## config.mk

```make
export PLATFORM = ihp-sg13g2
export DESIGN_NAME = fetch_unit
export DESIGN_NICKNAME = d
export VERILOG_FILES = /design/src/rtl/fetch_unit_pkg.sv /design/src/rtl/fetch_unit_if_id_reg.sv /design/src/rtl/fetch_unit.sv
export SDC_FILE = /design/constraint.sdc
export NUM_CORES = 1
export LEC_CHECK = 0
export BUFFER_PORTS_ARGS = -buffer_cell sg13g2_buf_4
export CAP_MARGIN = 5
export CORE_ASPECT_RATIO = 0.7
export CORE_MARGIN = 22
export CORE_UTILIZATION = 51
export DETAILED_ROUTE_END_ITERATION = 8
export MAX_ROUTING_LAYER = Metal4
export PLACE_DENSITY = 0.78
export REMOVE_ABC_BUFFERS = 1
export SLEW_MARGIN = 20
export SYNTH_ARGS = -nofsm -noshare
export SYNTH_HDL_FRONTEND = slang
export SYNTH_HIERARCHICAL = 1
export SYNTH_SLANG_ARGS = --single-unit
```

## constraint.sdc

```tcl
create_clock -name clk -period 1.7 [get_ports clk]
set_clock_uncertainty 0.15 [all_clocks]
set_input_delay 0.17 -clock clk [delete_from_list [all_inputs] [get_ports clk]]
set_output_delay 0.17 -clock clk [all_outputs]
set_load 0.005 [all_outputs]
```

## src/rtl/fetch_unit_pkg.sv

```systemverilog
//------------------------------------------------------------------------------
// Module  : fetch_unit_pkg
// Purpose : Shared types and constants for the instruction-fetch slice:
//           FSM state encoding, the canonical NOP word and the default
//           reset PC.
// Ports   : none (package)
// Rev     : 1.0 - initial release
//------------------------------------------------------------------------------
`default_nettype none

package fetch_unit_pkg;

  typedef enum logic [1:0] {
    ST_FETCH = 2'd0,
    ST_WAIT  = 2'd1,
    ST_HALT  = 2'd2
  } fetch_state_e;

  // addi x0, x0, 0 -- what IF/ID presents out of reset
  localparam logic [31:0] NOP_INSTR        = 32'h0000_0013;
  localparam logic [31:0] DEFAULT_RESET_PC = 32'h0000_0000;

endpackage

`default_nettype wire

```

## src/rtl/fetch_unit_if_id_reg.sv

```systemverilog
//------------------------------------------------------------------------------
// Module  : if_id_reg
// Purpose : IF/ID pipeline register. Priority: rst > clear > hold > load.
//           clear only drops the valid bit; the payload is kept so a bubble
//           costs no extra toggling.
// Ports   : clk, rst         - clock, synchronous active-high reset
//           i_load           - capture {1, i_pc, i_instr}
//           i_clear          - invalidate (wins over i_hold)
//           i_hold           - freeze everything, including valid
//           i_pc, i_instr    - incoming fetch PC and instruction word
//           o_valid, o_pc, o_instr - registered IF/ID contents
// Rev     : 1.0 - initial release
//------------------------------------------------------------------------------
`default_nettype none

module if_id_reg
  import fetch_unit_pkg::*;
(
  input  logic        clk,
  input  logic        rst,
  input  logic        i_load,
  input  logic        i_clear,
  input  logic        i_hold,
  input  logic [31:0] i_pc,
  input  logic [31:0] i_instr,
  output logic        o_valid,
  output logic [31:0] o_pc,
  output logic [31:0] o_instr
);

  logic        r_valid;
  logic [31:0] r_pc;
  logic [31:0] r_instr;

  always_ff @(posedge clk) begin
    if (rst) begin
      r_valid <= 1'b0;
      r_pc    <= 32'h0000_0000;
      r_instr <= NOP_INSTR;
    end else if (i_clear) begin
      r_valid <= 1'b0;
    end else if (i_hold) begin
      r_valid <= r_valid;
    end else if (i_load) begin
      r_valid <= 1'b1;
      r_pc    <= i_pc;
      r_instr <= i_instr;
    end
  end

  assign o_valid = r_valid;
  assign o_pc    = r_pc;
  assign o_instr = r_instr;

endmodule

`default_nettype wire

```

## src/rtl/fetch_unit.sv

```systemverilog
//------------------------------------------------------------------------------
// Module  : fetch_unit
// Purpose : Instruction fetch stage: PC register, FETCH/WAIT/HALT control,
//           pc+4 adder and the IF/ID register.
// Ports   : clk, rst              - clock, synchronous active-high reset
//           next_pc, redirect     - next PC and taken-jump/branch flag
//           stall                 - hazard freeze of PC and IF/ID
//           imem_ready, imem_rdata- instruction memory response
//           imem_req, imem_addr   - instruction memory request
//           pc, pc4               - current fetch PC and pc+4 (combinational)
//           if_id_valid/pc/instr  - IF/ID register contents
//           halted                - unit is parked in HALT
// Rev     : 1.0 - initial release
//------------------------------------------------------------------------------
`default_nettype none

module fetch_unit
  import fetch_unit_pkg::*;
#(
  parameter logic [31:0] RESET_PC = DEFAULT_RESET_PC,
  parameter bit          HALT_EN  = 1'b1
) (
  input  logic        clk,
  input  logic        rst,
  input  logic [31:0] next_pc,
  input  logic        redirect,
  input  logic        stall,
  input  logic        imem_ready,
  input  logic [31:0] imem_rdata,
  output logic        imem_req,
  output logic [31:0] imem_addr,
  output logic [31:0] pc,
  output logic [31:0] pc4,
  output logic        if_id_valid,
  output logic [31:0] if_id_pc,
  output logic [31:0] if_id_instr,
  output logic        halted
);

  logic [31:0]  r_pc;
  fetch_state_e r_state;

  logic [31:0]  w_pc_nxt;
  fetch_state_e w_state_nxt;
  logic         w_active;
  logic         w_load;
  logic         w_clear;
  logic         w_hold;

  assign w_active = (r_state != ST_HALT);

  // FETCH and WAIT share one datapath: WAIT only records that the current
  // address is still outstanding, the request stays up in both.
  always_comb begin
    w_pc_nxt    = r_pc;
    w_state_nxt = r_state;
    w_load      = 1'b0;
    w_clear     = 1'b0;
    if (!w_active) begin
      // Entry cycle already loaded the halting instruction; drop it now.
      w_clear = 1'b1;
    end else if (redirect) begin
      // Redirect beats stall and readiness; the in-flight word is wrong-path.
      w_pc_nxt    = next_pc;
      w_clear     = 1'b1;
      w_state_nxt = ST_FETCH;
    end else if (stall) begin
      // Any returned word is dropped and re-requested once the stall lifts.
      if (!imem_ready) begin
        w_state_nxt = ST_WAIT;
      end
    end else if (imem_ready) begin
      w_pc_nxt = next_pc;
      w_load   = 1'b1;
      if (HALT_EN && (next_pc == r_pc)) begin
        w_state_nxt = ST_HALT;
      end else begin
        w_state_nxt = ST_FETCH;
      end
    end else begin
      w_clear     = 1'b1;
      w_state_nxt = ST_WAIT;
    end
  end

  assign w_hold = stall && w_active;

  always_ff @(posedge clk) begin
    if (rst) begin
      r_pc    <= RESET_PC;
      r_state <= ST_FETCH;
    end else begin
      r_pc    <= w_pc_nxt;
      r_state <= w_state_nxt;
    end
  end

  if_id_reg u_if_id (
    .clk     (clk),
    .rst     (rst),
    .i_load  (w_load),
    .i_clear (w_clear),
    .i_hold  (w_hold),
    .i_pc    (r_pc),
    .i_instr (imem_rdata),
    .o_valid (if_id_valid),
    .o_pc    (if_id_pc),
    .o_instr (if_id_instr)
  );

  assign imem_req  = !rst && w_active;
  assign imem_addr = r_pc;
  assign pc        = r_pc;
  assign pc4       = r_pc + 32'd4;
  assign halted    = (r_state == ST_HALT);

endmodule

`default_nettype wire

```

==> impl_table.tex, run 1 <==
\begin{tabular}{lr}
\hline
Metric & Value \\
\hline
\multicolumn{2}{l}{\textbf{Yosys}} \\
Fraction of the yosys area taken by sequential cells & 47.0\% \\
Largest area contributor in the synthesized netlist & sg13g2\_dfrbpq\_1 \\
Main synth FF type & sg13g2\_dfrbpq\_1 \\
Per-instance average area after synthesis & 17.4 sq um \\
Most frequent cell after synthesis & sg13g2\_nor2b\_1 \\
Flops \& latches, synth & just under 100 \\
Yosys top cell area share & between 40 and 50\% \\
Dominant cells by area after synthesis & sg13g2\_dfrbpq\_1, sg13g2\_mux2\_1, sg13g2\_nor2b\_1, sg13g2\_nand2\_1, sg13g2\_xnor2\_1 \\
Number of library cell types mapped by synthesis & 29 \\
Post-synth top cells & sg13g2\_nor2b\_1, sg13g2\_dfrbpq\_1, sg13g2\_nand2\_1 \\
Syn. warnings & 4 \\
Synthesized cell area & roughly 10000 sq um \\
Synthesized instance count & slightly below 600 \\
\multicolumn{2}{l}{\textbf{Setup path}} \\
Kind of critical path & flip-flop to output pin \\
Critical Path AT & $\sim$1.5 ns \\
Critical path capture point type & output pin \\
Sum of buffers and inverters on the critical path & 2 \\
Critical path peak fanout & 4 \\
Cell family with most CP delay & simple AND/OR/NAND/NOR gates \\
Stage delay of the slowest cell on the critical path & approximately 0.23 ns \\
Most numerous cell on the critical path & sg13g2\_and4\_2 \\
Slowest stage cell on the critical path & sg13g2\_and4\_2 \\
Cell-by-cell trace of the critical path & and4\_2 > and4\_2 > and4\_2 > buf\_1 > nand2\_2 > xnor2\_1 > buf\_4 \\
Endpoint required time on the critical path & around 1.4 ns \\
Worst setup SP type & flip-flop \\
\multicolumn{2}{l}{\textbf{Global route}} \\
Number of antenna violations at the first check in global routing & 0 \\
Metal3 Usage GRT & between 10\% and 20\% \\
Largest net degree at the start of global routing & 17 \\
Global Route Usage Sum & 15.2\% \\
Overall overflow remaining after global route & 0 \\
Global-route wire length before repair & $\sim$43000 microns \\
Routing usage on Metal4 & less than 1\% \\
Fraction of Metal2 tracks used by global routing & approximately 29\% \\
Number of global-route vias before repair & 5757 \\
Global route hottest layer & Metal2 \\
\multicolumn{2}{l}{\textbf{Power}} \\
Power density over the cells & approximately 380 nW/um\^{}2 \\
Worst VDD drop & between 10 and 15 mV \\
Static Leak & slightly below 400 nW \\
\multicolumn{2}{l}{\textbf{Cells and area}} \\
Post-Layout Cell Count & 1043 \\
Final \#Nets & approximately 1100 \\
Area Overhead vs Synth & 58.5\% \\
Area of all placed cells without fillers & around 16000 sq um \\
Share of post-route cells with drive strength above 1 & a little over a quarter \\
Number of antenna repair diodes & 0 \\
\multicolumn{2}{l}{\textbf{Route}} \\
Via density & $\sim$5.1 \\
Number of iterations in the first detailed-routing pass & 4 \\
Detailed-route wire length & 28800 microns \\
Final routed wire length divided by cell count & 27.6 microns \\
DRT antenna net count & 0 \\
Total via count in the routed design & between 5000 and 6000 \\
\# DRC & 0 \\
1st-iter DRT viols & 294 \\
\multicolumn{2}{l}{\textbf{Die}} \\
Die Y & 163 microns \\
Die width & around 210 microns \\
IO Count & 232 \\
Floorplan die area & 34900 sq um \\
Area of the core region & roughly 20000 sq um \\
FP Rows & 31 \\
Initial Util & roughly half \\
Total number of tap cells & 0 \\
\multicolumn{2}{l}{\textbf{Placement}} \\
Final weighted congestion in routability-driven placement & about 0.74 \\
IO Port Bufs & about 230 \\
Detailed placer's ending HPWL & between 20000 and 25000 microns \\
\# placed instances & roughly 940 \\
Post-placement cell area & between 10000 and 15000 sq um \\
\multicolumn{2}{l}{\textbf{Clock tree}} \\
Master cell of the clock root buffer & sg13g2\_buf\_8 \\
\# H-tree levels & 4 \\
Count of clock tree sinks & between 90 and 100 \\
Number of buffers added by the clock tree synthesis step & 17 \\
Clock tree from TritonCTS & done \\
Clock-pin slew on the worst setup and hold paths & roughly 0.030 ns \\
Buffer depth of the longest clock path & 2 \\
Clock latency reported for the late side of the worst-skew pair & a little under 0.3 ns \\
\multicolumn{2}{l}{\textbf{STA}} \\
Total setup violations reported at the end of the flow & 16 \\
Worst slew slack as a fraction of its limit & between 80\% and 90\% \\
Hold Slack & about 0.027 ns \\
Worst-margin pin slew & approximately 0.36 ns \\
Portion of the clock cycle consumed by the worst path in the final layout & 108\% \\
Number of max-fanout violations in the final report & 1 \\
Fmax & 544 MHz \\
Final number of hold-violating endpoints & 0 \\
Period minus WS final & around 1.8 ns \\
Fin. max-slew vios & 0 \\
Unrepaired setup endpoints after global routing & yes \\
PnR worst setup slack & -0.138 ns \\
\multicolumn{2}{l}{\textbf{Status}} \\
Violated checks & max-fanout violations, negative setup slack \\
Outcome & finished, violations left \\
\multicolumn{2}{l}{\textbf{Run}} \\
MaxCap Viol Count & 0 \\
\multicolumn{2}{l}{\textbf{Min path}} \\
Tightest Hold Check Type & input pin to flip-flop \\
\hline
\end{tabular}
-- power by group --
group          total, mW  switching, mW  internal [mW]
Clock               2.15          0.714           1.43
Sequential          3.24         0.0310           3.21
Combinational      0.744          0.316          0.428
Total               6.13           1.06           5.07
-- layout make-up --
type	instances	area, sq um
repair buffers	392	5230
flip-flops and latches	99	4860
multi-input cells	420	4700
fillers	743	3520
clock buffers	17	749
tie cells	99	719
clock inverters	13	70.8
inverters	3	18.1
-- registers in the layout (all words and copies together) (netlist names) --
register / flops
r_state: 2
u_if_id/o_instr: 32
u_if_id/o_pc: 32
imem_addr: 32
u_if_id/o_valid: 1
-- worst register-to-register path: stages (launching register included) --
cell and delay [ns]:
sg13g2_dfrbpq_1 0.19, sg13g2_nor2b_1 0.26, sg13g2_nor2b_1 0.12, sg13g2_nor3_2 0.15, sg13g2_buf_2 0.18, sg13g2_buf_2 0.18
sg13g2_mux2_1 0.21
-- stage by stage --
stage	utilization, %	worst slack, ns	power, mW	TNS (ns)
finish	82.3	-0.138	6.13	-1.33
global placement	71.9	0.114	3.87	0
detailed placement	71.9	0.0405	3.89	0
floorplan	-	-0.994	3.49	-63.64
CTS	82.0	-0.117	6.15	-1.27
global route	82.3	-0.219	6.31	-2.85
-- final timing paths --
path	from	end	slack (ns)	cells after the start
max	imem_addr[4]$_SDFFE_PP0P_	pc4[20]	-0.14	7
min	stall	u_if_id/o_valid$_SDFFE_PP0P_	0.03	3
max reg2reg	r_state[1]$_SDFFE_PP0P_	u_if_id/o_instr[23]$_SDFFE_PP0P_	0.13	6
min reg2reg	u_if_id/o_valid$_SDFFE_PP0P_	u_if_id/o_valid$_SDFFE_PP0P_	0.16	2
-- per-layer routing --
metal   routed length [microns]  vias up
Metal5                        0        -
Metal2                    16100     2486
Metal4                      483        0
Metal1                        -     2779
Metal3                    12200       89
-- cells by family (layout without fill, tap and decap cells) --
kind of cell | Yosys count | in the layout | synth area share [%]
buffers and inverters | 71 | 425 | 7.57
xor gates and xnor gates | 61 | 61 | 8.59
AOI/OAI and AO/OA | 36 | 36 | 3.17
muxes | 64 | 64 | 11.3
other | 2 | 99 | 0.141
and+or+nand+nor | 259 | 259 | 22.2
DFF | 99 | 99 | 47.0
-- cells in the final DEF, fill, tap and decap left out, drive strengths merged --
cell / count
and2: 4
nand3: 10
and4: 4
nand2: 74
tiehi: 99
and3: 1
nor2: 5
a21oi: 34
nor2b: 127
mux2: 64
nand2b: 3
nand3b: 2
nand4: 12
nor4: 6
dfrbpq: 99
xnor2: 36
dlygate4sd3: 67
buf: 342
inv: 16
xor2: 25
nor3: 4
o21ai: 2
or2: 7
-- repair_timing --
item | 4_1_cts | 5_1_grt
hold endpoints to repair | 66 | 0
setup endpoints to repair | 20 | 29
gates resized for setup | 7 | 16
pin swaps | 11 | 0
hold buffers | 67 | 0
setup buffers | 7 | 4
cloned | 0 | 0
(Power assumes the default switching activity.)
==> run 2, diff against run 1 <==
Clock period 1.7 ns to 1.9 ns, I/O delays scaled along.
==> run 2 against run 1 <==
Net effect: the run ends with max-fanout violations unresolved; global-route usage is 0.23 points lower; sequential share of layout area is 0.52 points higher; die area stayed put; via count is 0.64% lower; total power is 11% lower; flip-flop and latch count stayed put; largest power group unchanged; highest routed layer unchanged.
==> impl_table.tex, run 2 (synthesis gave the netlist of run 1 again) <==
\begin{tabular}{lr}
\hline
Metric & Value \\
\hline
\multicolumn{2}{l}{\textbf{Status}} \\
Outcome & finished, violations left \\
Violated checks & max-fanout violations \\
\multicolumn{2}{l}{\textbf{Cells and area}} \\
Number of antenna repair diodes & 0 \\
Area of all placed cells without fillers & between 15000 and 20000 sq um \\
Post-Layout Cell Count & 1030 \\
Multi-input gate area in the final layout & about 4700 sq um \\
Reg area & approximately 5000 sq um \\
Final \#Nets & 1088 \\
Commonest non-fill, non-tap cell in the layout & sg13g2\_buf\_4 \\
Top library cells by usage in the layout, fill and taps aside & sg13g2\_buf\_4, sg13g2\_nor2b\_1, sg13g2\_tiehi, sg13g2\_dfrbpq\_1, sg13g2\_buf\_1 \\
Filler Cells Inserted & around 750 \\
Area Overhead vs Synth & 56.0\% \\
Share of post-route cells with drive strength above 1 & roughly a quarter \\
\multicolumn{2}{l}{\textbf{Clock tree}} \\
Buffer depth of the longest clock path & 2 \\
Clock latency reported for the late side of the worst-skew pair & about 0.3 ns \\
Count of clock tree sinks & 99 \\
Number of buffers added by the clock tree synthesis step & 17 \\
Clock tree from TritonCTS & done \\
\# H-tree levels & 4 \\
Master cell of the clock root buffer & sg13g2\_buf\_8 \\
Clock-pin slew on the worst setup and hold paths & $\sim$0.030 ns \\
\multicolumn{2}{l}{\textbf{Global route}} \\
Fraction of Metal2 tracks used by global routing & between 20\% and 30\% \\
Number of antenna violations at the first check in global routing & 0 \\
Global-route wire length before repair & 41900 microns \\
Metal3 Usage GRT & 15.6\% \\
Global route hottest layer & Metal2 \\
Routing usage on Metal4 & less than 1\% \\
Number of global-route vias before repair & between 5000 and 6000 \\
Largest net degree at the start of global routing & 17 \\
Overall overflow remaining after global route & 0 \\
Global Route Usage Sum & between 10\% and 20\% \\
\multicolumn{2}{l}{\textbf{Power}} \\
Sequential power share & about 53\% \\
Worst VDD drop & between 9 and 10 mV \\
Static Leak & $\sim$400 nW \\
Internal cell power & about 4.5 mW \\
Power density over the cells & about 340 nW/um\^{}2 \\
Combinational group share of total power & 11.7\% \\
Overall power after layout & 5.48 mW \\
Share of total power consumed by net switching & $\sim$17\% \\
Switching power & $\sim$0.95 mW \\
Portion of total power attributed to the clock network & between 30\% and 40\% \\
\multicolumn{2}{l}{\textbf{Min path}} \\
Tightest Hold Check Type & input pin to flip-flop \\
\multicolumn{2}{l}{\textbf{Route}} \\
Total via count in the routed design & 5320 \\
Detailed-route wire length & around 28000 microns \\
Final routed wire length divided by cell count & roughly 27 microns \\
Via density & slightly above 5 \\
1st-iter DRT viols & 255 \\
\# DRC & 0 \\
DRT antenna net count & 0 \\
Number of iterations in the first detailed-routing pass & 5 \\
\multicolumn{2}{l}{\textbf{STA}} \\
Unrepaired setup endpoints after global routing & yes \\
Hold Slack & 0.0110 ns \\
Total setup violations reported at the end of the flow & 0 \\
PnR worst setup slack & 0.0322 ns \\
Fmax & around 540 MHz \\
Worst-margin pin slew & about 0.30 ns \\
Number of max-fanout violations in the final report & 1 \\
Worst slew slack as a fraction of its limit & about nine tenths \\
Portion of the clock cycle consumed by the worst path in the final layout & between 90\% and 100\% \\
Fin. max-slew vios & 0 \\
Final number of hold-violating endpoints & 0 \\
Period minus WS final & 1.87 ns \\
\multicolumn{2}{l}{\textbf{Die}} \\
Die width & between 200 and 250 microns \\
Area of the core region & around 20000 sq um \\
Floorplan die area & around 35000 sq um \\
Die Y & approximately 160 microns \\
Total number of tap cells & 0 \\
IO Count & 232 \\
Initial Util & between 50\% and 60\% \\
FP Rows & 31 \\
\multicolumn{2}{l}{\textbf{Setup path}} \\
Critical path capture point type & output pin \\
Critical path peak fanout & 4 \\
Critical Path AT & between 1.5 and 2 ns \\
Endpoint required time on the critical path & between 1.5 and 2 ns \\
Kind of critical path & flip-flop to output pin \\
Worst setup SP type & flip-flop \\
\multicolumn{2}{l}{\textbf{Placement}} \\
IO Port Bufs & approximately 230 \\
Post-placement cell area & about 14000 sq um \\
Placement-stage worst setup slack & around 0.13 ns \\
Final weighted congestion in routability-driven placement & about 0.75 \\
Detailed placer's ending HPWL & 22000 microns \\
\# placed instances & 926 \\
\multicolumn{2}{l}{\textbf{Run}} \\
MaxCap Viol Count & 0 \\
\hline
\end{tabular}
-- run 2: worst max-delay path, stage by stage, from the launching register on --
cell             delay, ns
sg13g2_dfrbpq_1       0.18
sg13g2_and4_2         0.21
sg13g2_and4_2         0.21
sg13g2_and4_2         0.24
sg13g2_nand4_1        0.15
sg13g2_xnor2_1        0.13
sg13g2_buf_4          0.12
-- run 2: repair_timing --
item                                    CTS  global route
endpoints found under the setup margin   12            11
pin swaps                                 5             3
hold buffers                             53             3
resized for setup                         5             8
endpoints found under the hold margin    52             3
setup buffers                             8            10
-- run 2: stage by stage --
stage	TNS [ns]	utilization (%)
after global routing	-0.232	81.0
after CTS	-0.00282	80.3
after detailed placement	0	71.5
final	0	81.0
after global placement	0	71.5
after floorplan	-50.84	-
-- run 2: final cells by class --
class	instances	area share [%]
timing repair buffer	379	31.0
sequential	99	30.2
multi-input combinational	420	29.1
clock buffer	17	4.66
tie	99	4.47
clock inverter	13	0.440
inverter	3	0.113
-- run 2: final timing paths --
kind                                     start                               end  slack (ns)  depth (start not counted)
setup / recovery     imem_addr[5]$_SDFFE_PP0P_                           pc4[22]        0.03                          6
setup reg to reg       r_state[1]$_SDFFE_PP0P_  u_if_id/o_instr[23]$_SDFFE_PP0P_        0.18                          7
hold / removal                   imem_rdata[3]   u_if_id/o_instr[3]$_SDFFE_PP0P_        0.01                          3
hold reg to reg   u_if_id/o_valid$_SDFFE_PP0P_      u_if_id/o_valid$_SDFFE_PP0P_        0.15                          2
-- run 2: metal layers --
| layer | vias to the layer above | wire length, microns |
|---|---|---|
| Metal1 | 2758 | - |
| Metal2 | 2463 | 16000 |
| Metal3 | 99 | 11600 |
| Metal4 | 0 | 556 |
| Metal5 | - | 0 |
-- run 2: power by group through the flow --
stage	Sequential, mW	Clock [mW]	Combinational, mW
after CTS	2.91	1.96	0.620
after floorplan	2.95	0	0.173
final	2.91	1.93	0.639
after detailed placement	2.93	0	0.541
after global placement	2.93	0	0.530
after global routing	2.91	2.03	0.687
==> run 3, diff against run 2 <==
==> constraint.sdc (replaced) <==
create_clock -name clk -period 1.9 [get_ports clk]
set_clock_uncertainty 0.15 [all_clocks]
set_input_delay 0.095 -clock clk [delete_from_list [all_inputs] [get_ports clk]]
set_output_delay 0.095 -clock clk [all_outputs]
set_load 0.005 [all_outputs]
==> run 3 against run 2 <==
Net effect: the run still ends with max-fanout violations unresolved; critical path type unchanged; largest power group unchanged; fmax is 2.3% higher; flip-flop and latch count is the same; setup slack gained 0.042 ns; largest cell class unchanged; cell count increased by 0.49%.
==> impl_table.tex, run 3 (synthesis gave the netlist of run 1 again) <==
\begin{tabular}{lr}
\hline
Metric & Value \\
\hline
\multicolumn{2}{l}{\textbf{Min path}} \\
Cell depth of the worst min-delay path & 3 \\
Beginning of the worst hold path & rst \\
Hold Path End & imem\_addr[23]\$\_SDFFE\_PP0P\_ \\
Tightest Hold Check Type & input pin to flip-flop \\
\multicolumn{2}{l}{\textbf{Cells and area}} \\
Area Overhead vs Synth & 57.6\% \\
Reg area & a little under 5000 sq um \\
Area of all placed cells without fillers & 16200 sq um \\
Multi-input gate area in the final layout & between 4000 and 5000 sq um \\
Commonest non-fill, non-tap cell in the layout & sg13g2\_buf\_4 \\
Top library cells by usage in the layout, fill and taps aside & sg13g2\_buf\_4, sg13g2\_nor2b\_1, sg13g2\_tiehi, sg13g2\_dfrbpq\_1, sg13g2\_buf\_1 \\
Final \#Nets & around 1100 \\
Post-route core utilization & between 80\% and 90\% \\
Number of antenna repair diodes & 0 \\
Filler Cells Inserted & 760 \\
Share of post-route cells with drive strength above 1 & $\sim$26\% \\
\multicolumn{2}{l}{\textbf{Route}} \\
Total via count in the routed design & around 5300 \\
DRT antenna net count & 0 \\
\# DRC & 0 \\
1st-iter DRT viols & 256 \\
Detailed-route wire length & 28600 microns \\
Final routed wire length divided by cell count & between 20 and 30 microns \\
Via density & about 5.2 \\
Number of iterations in the first detailed-routing pass & 7 \\
\multicolumn{2}{l}{\textbf{STA}} \\
Portion of the clock cycle consumed by the worst path in the final layout & just under 100\% \\
Unrepaired setup endpoints after global routing & yes \\
Total negative slack for setup checks & 0 ns \\
Fin. max-slew vios & 0 \\
Fmax & $\sim$550 MHz \\
Final number of hold-violating endpoints & 0 \\
PnR worst setup slack & 0.0747 ns \\
Worst-margin pin slew & around 0.31 ns \\
Hold Slack & roughly 0.027 ns \\
Worst slew slack as a fraction of its limit & roughly 90\% \\
Period minus WS final & $\sim$1.8 ns \\
Number of max-fanout violations in the final report & 1 \\
Total setup violations reported at the end of the flow & 0 \\
\multicolumn{2}{l}{\textbf{Global route}} \\
Global Route Usage Sum & between 15 and 20\% \\
Number of antenna violations at the first check in global routing & 0 \\
Global-route wire length before repair & around 43000 microns \\
Overall overflow remaining after global route & 0 \\
Largest net degree at the start of global routing & 17 \\
Number of global-route vias before repair & 5711 \\
\multicolumn{2}{l}{\textbf{Clock tree}} \\
Clock latency reported for the late side of the worst-skew pair & around 0.30 ns \\
Clock-pin slew on the worst setup and hold paths & 0.03 ns \\
\# H-tree levels & 4 \\
Buffer depth of the longest clock path & 2 \\
Count of clock tree sinks & $\sim$100 \\
Clock tree from TritonCTS & done \\
Number of buffers added by the clock tree synthesis step & 17 \\
Master cell of the clock root buffer & sg13g2\_buf\_8 \\
\multicolumn{2}{l}{\textbf{Die}} \\
Die Y & roughly 160 microns \\
Area of the core region & roughly 20000 sq um \\
Floorplan die area & approximately 35000 sq um \\
FP Rows & 31 \\
Initial Util & 51.9\% \\
Total number of tap cells & 0 \\
IO Count & about 230 \\
Die width & between 200 and 250 microns \\
\multicolumn{2}{l}{\textbf{Placement}} \\
Final weighted congestion in routability-driven placement & 0.747 \\
Placement-stage worst setup slack & 0.154 ns \\
IO Port Bufs & $\sim$230 \\
Detailed placer's ending HPWL & roughly 22000 microns \\
Post-placement cell area & around 14000 sq um \\
\multicolumn{2}{l}{\textbf{Setup path}} \\
Reg-to-reg slack, setup & around 0.21 ns \\
Stage delay of the slowest cell on the critical path & 0.24 ns \\
Most numerous cell on the critical path & sg13g2\_buf\_4 \\
Slowest stage cell on the critical path & sg13g2\_dfrbpq\_2 \\
Critical path peak fanout & 8 \\
Kind of critical path & flip-flop to output pin \\
Reg-to-Reg End & u\_if\_id/o\_pc[5]\$\_SDFFE\_PP0P\_ \\
Cell-by-cell trace of the critical path & nand3\_1 > or2\_1 > nor4\_2 > buf\_4 > nand4\_1 > xnor2\_1 > buf\_4 \\
FF-to-FF path depth & 7 \\
Critical Path AT & $\sim$1.6 ns \\
Worst flop-to-flop path startpoint & r\_state[1]\$\_SDFFE\_PP0P\_ \\
Critical path capture point type & output pin \\
Worst setup SP type & flip-flop \\
Endpoint required time on the critical path & $\sim$1.7 ns \\
\multicolumn{2}{l}{\textbf{Power}} \\
Power density over the cells & about 340 nW/um\^{}2 \\
Worst VDD drop & around 8.4 mV \\
Static Leak & 387 nW \\
\multicolumn{2}{l}{\textbf{Run}} \\
MaxCap Viol Count & 0 \\
\multicolumn{2}{l}{\textbf{Status}} \\
Violated checks & max-fanout violations \\
Outcome & finished, violations left \\
\hline
\end{tabular}
==> run 3: what timing repair did <==
item                                    in CTS  in global routing
pin swaps                                    1                  4
hold buffers                                72                  0
endpoints found under the setup margin       5                 17
setup buffers                                1                  5
gates resized for setup                      3                  9
endpoints found under the hold margin       67                  0
==> run 3: area by class of cell <==
class	instances	area share (%)
Inverter	3	0.112
Clock inverter	13	0.436
Clock buffer	17	4.61
Sequential cell	99	29.9
Timing Repair Buffer	384	31.7
Multi-Input combinational cell	420	28.8
Tie cell	99	4.42
==> run 3: power breakdown <==
part	internal (mW)	switching, mW
combinational	0.383	0.269
sequential	2.87	0.0397
clock	1.28	0.644
==> run 3: how the worst max path moves through the flow <==
stage                                           from                                to  slack [ns]
after floorplan              r_state[1]$_SDFFE_PP0P_   u_if_id/o_instr[0]$_SDFFE_PP1P_       -0.79
after global placement       r_state[1]$_SDFFE_PP0P_  u_if_id/o_instr[19]$_SDFFE_PP0P_        0.25
after detailed placement     r_state[1]$_SDFFE_PP0P_      u_if_id/o_pc[9]$_SDFFE_PP0P_        0.15
after CTS                 imem_addr[16]$_SDFFE_PP0P_                           pc4[26]       0.003
after global routing      imem_addr[12]$_SDFFE_PP0P_                           pc4[30]       -0.05
final                     imem_addr[12]$_SDFFE_PP0P_                           pc4[30]        0.07
==> run 3: per-layer routing <==
layer   GRT usage, %  share of wire, %  vias to the layer above  routed length, microns
Metal1             -                 -                     2758                       -
Metal5             -                 0                        -                       0
Metal2          29.5                56                     2444                   16000
Metal3          16.2                41                      131                   11800
Metal4         0.156               2.7                        0                     777
==> run 3: worst max-delay path, delay by kind of cell (launching register included) <==
kind                      cells  cell delay (ns)
buffers and inverters         2             0.29
and+or+nand+nor               4             0.64
xor gates and xnor gates      1             0.12
DFF                           1             0.24
==> run 3: per-stage QoR <==
| stage | power [mW] | instances |
|---|---|---|
| floorplan | 3.12 | 621 |
| global placement | 3.46 | 927 |
| detailed placement | 3.47 | 927 |
| CTS | 5.50 | 1030 |
| global route | 5.65 | 1035 |
| finish | 5.49 | 1035 |
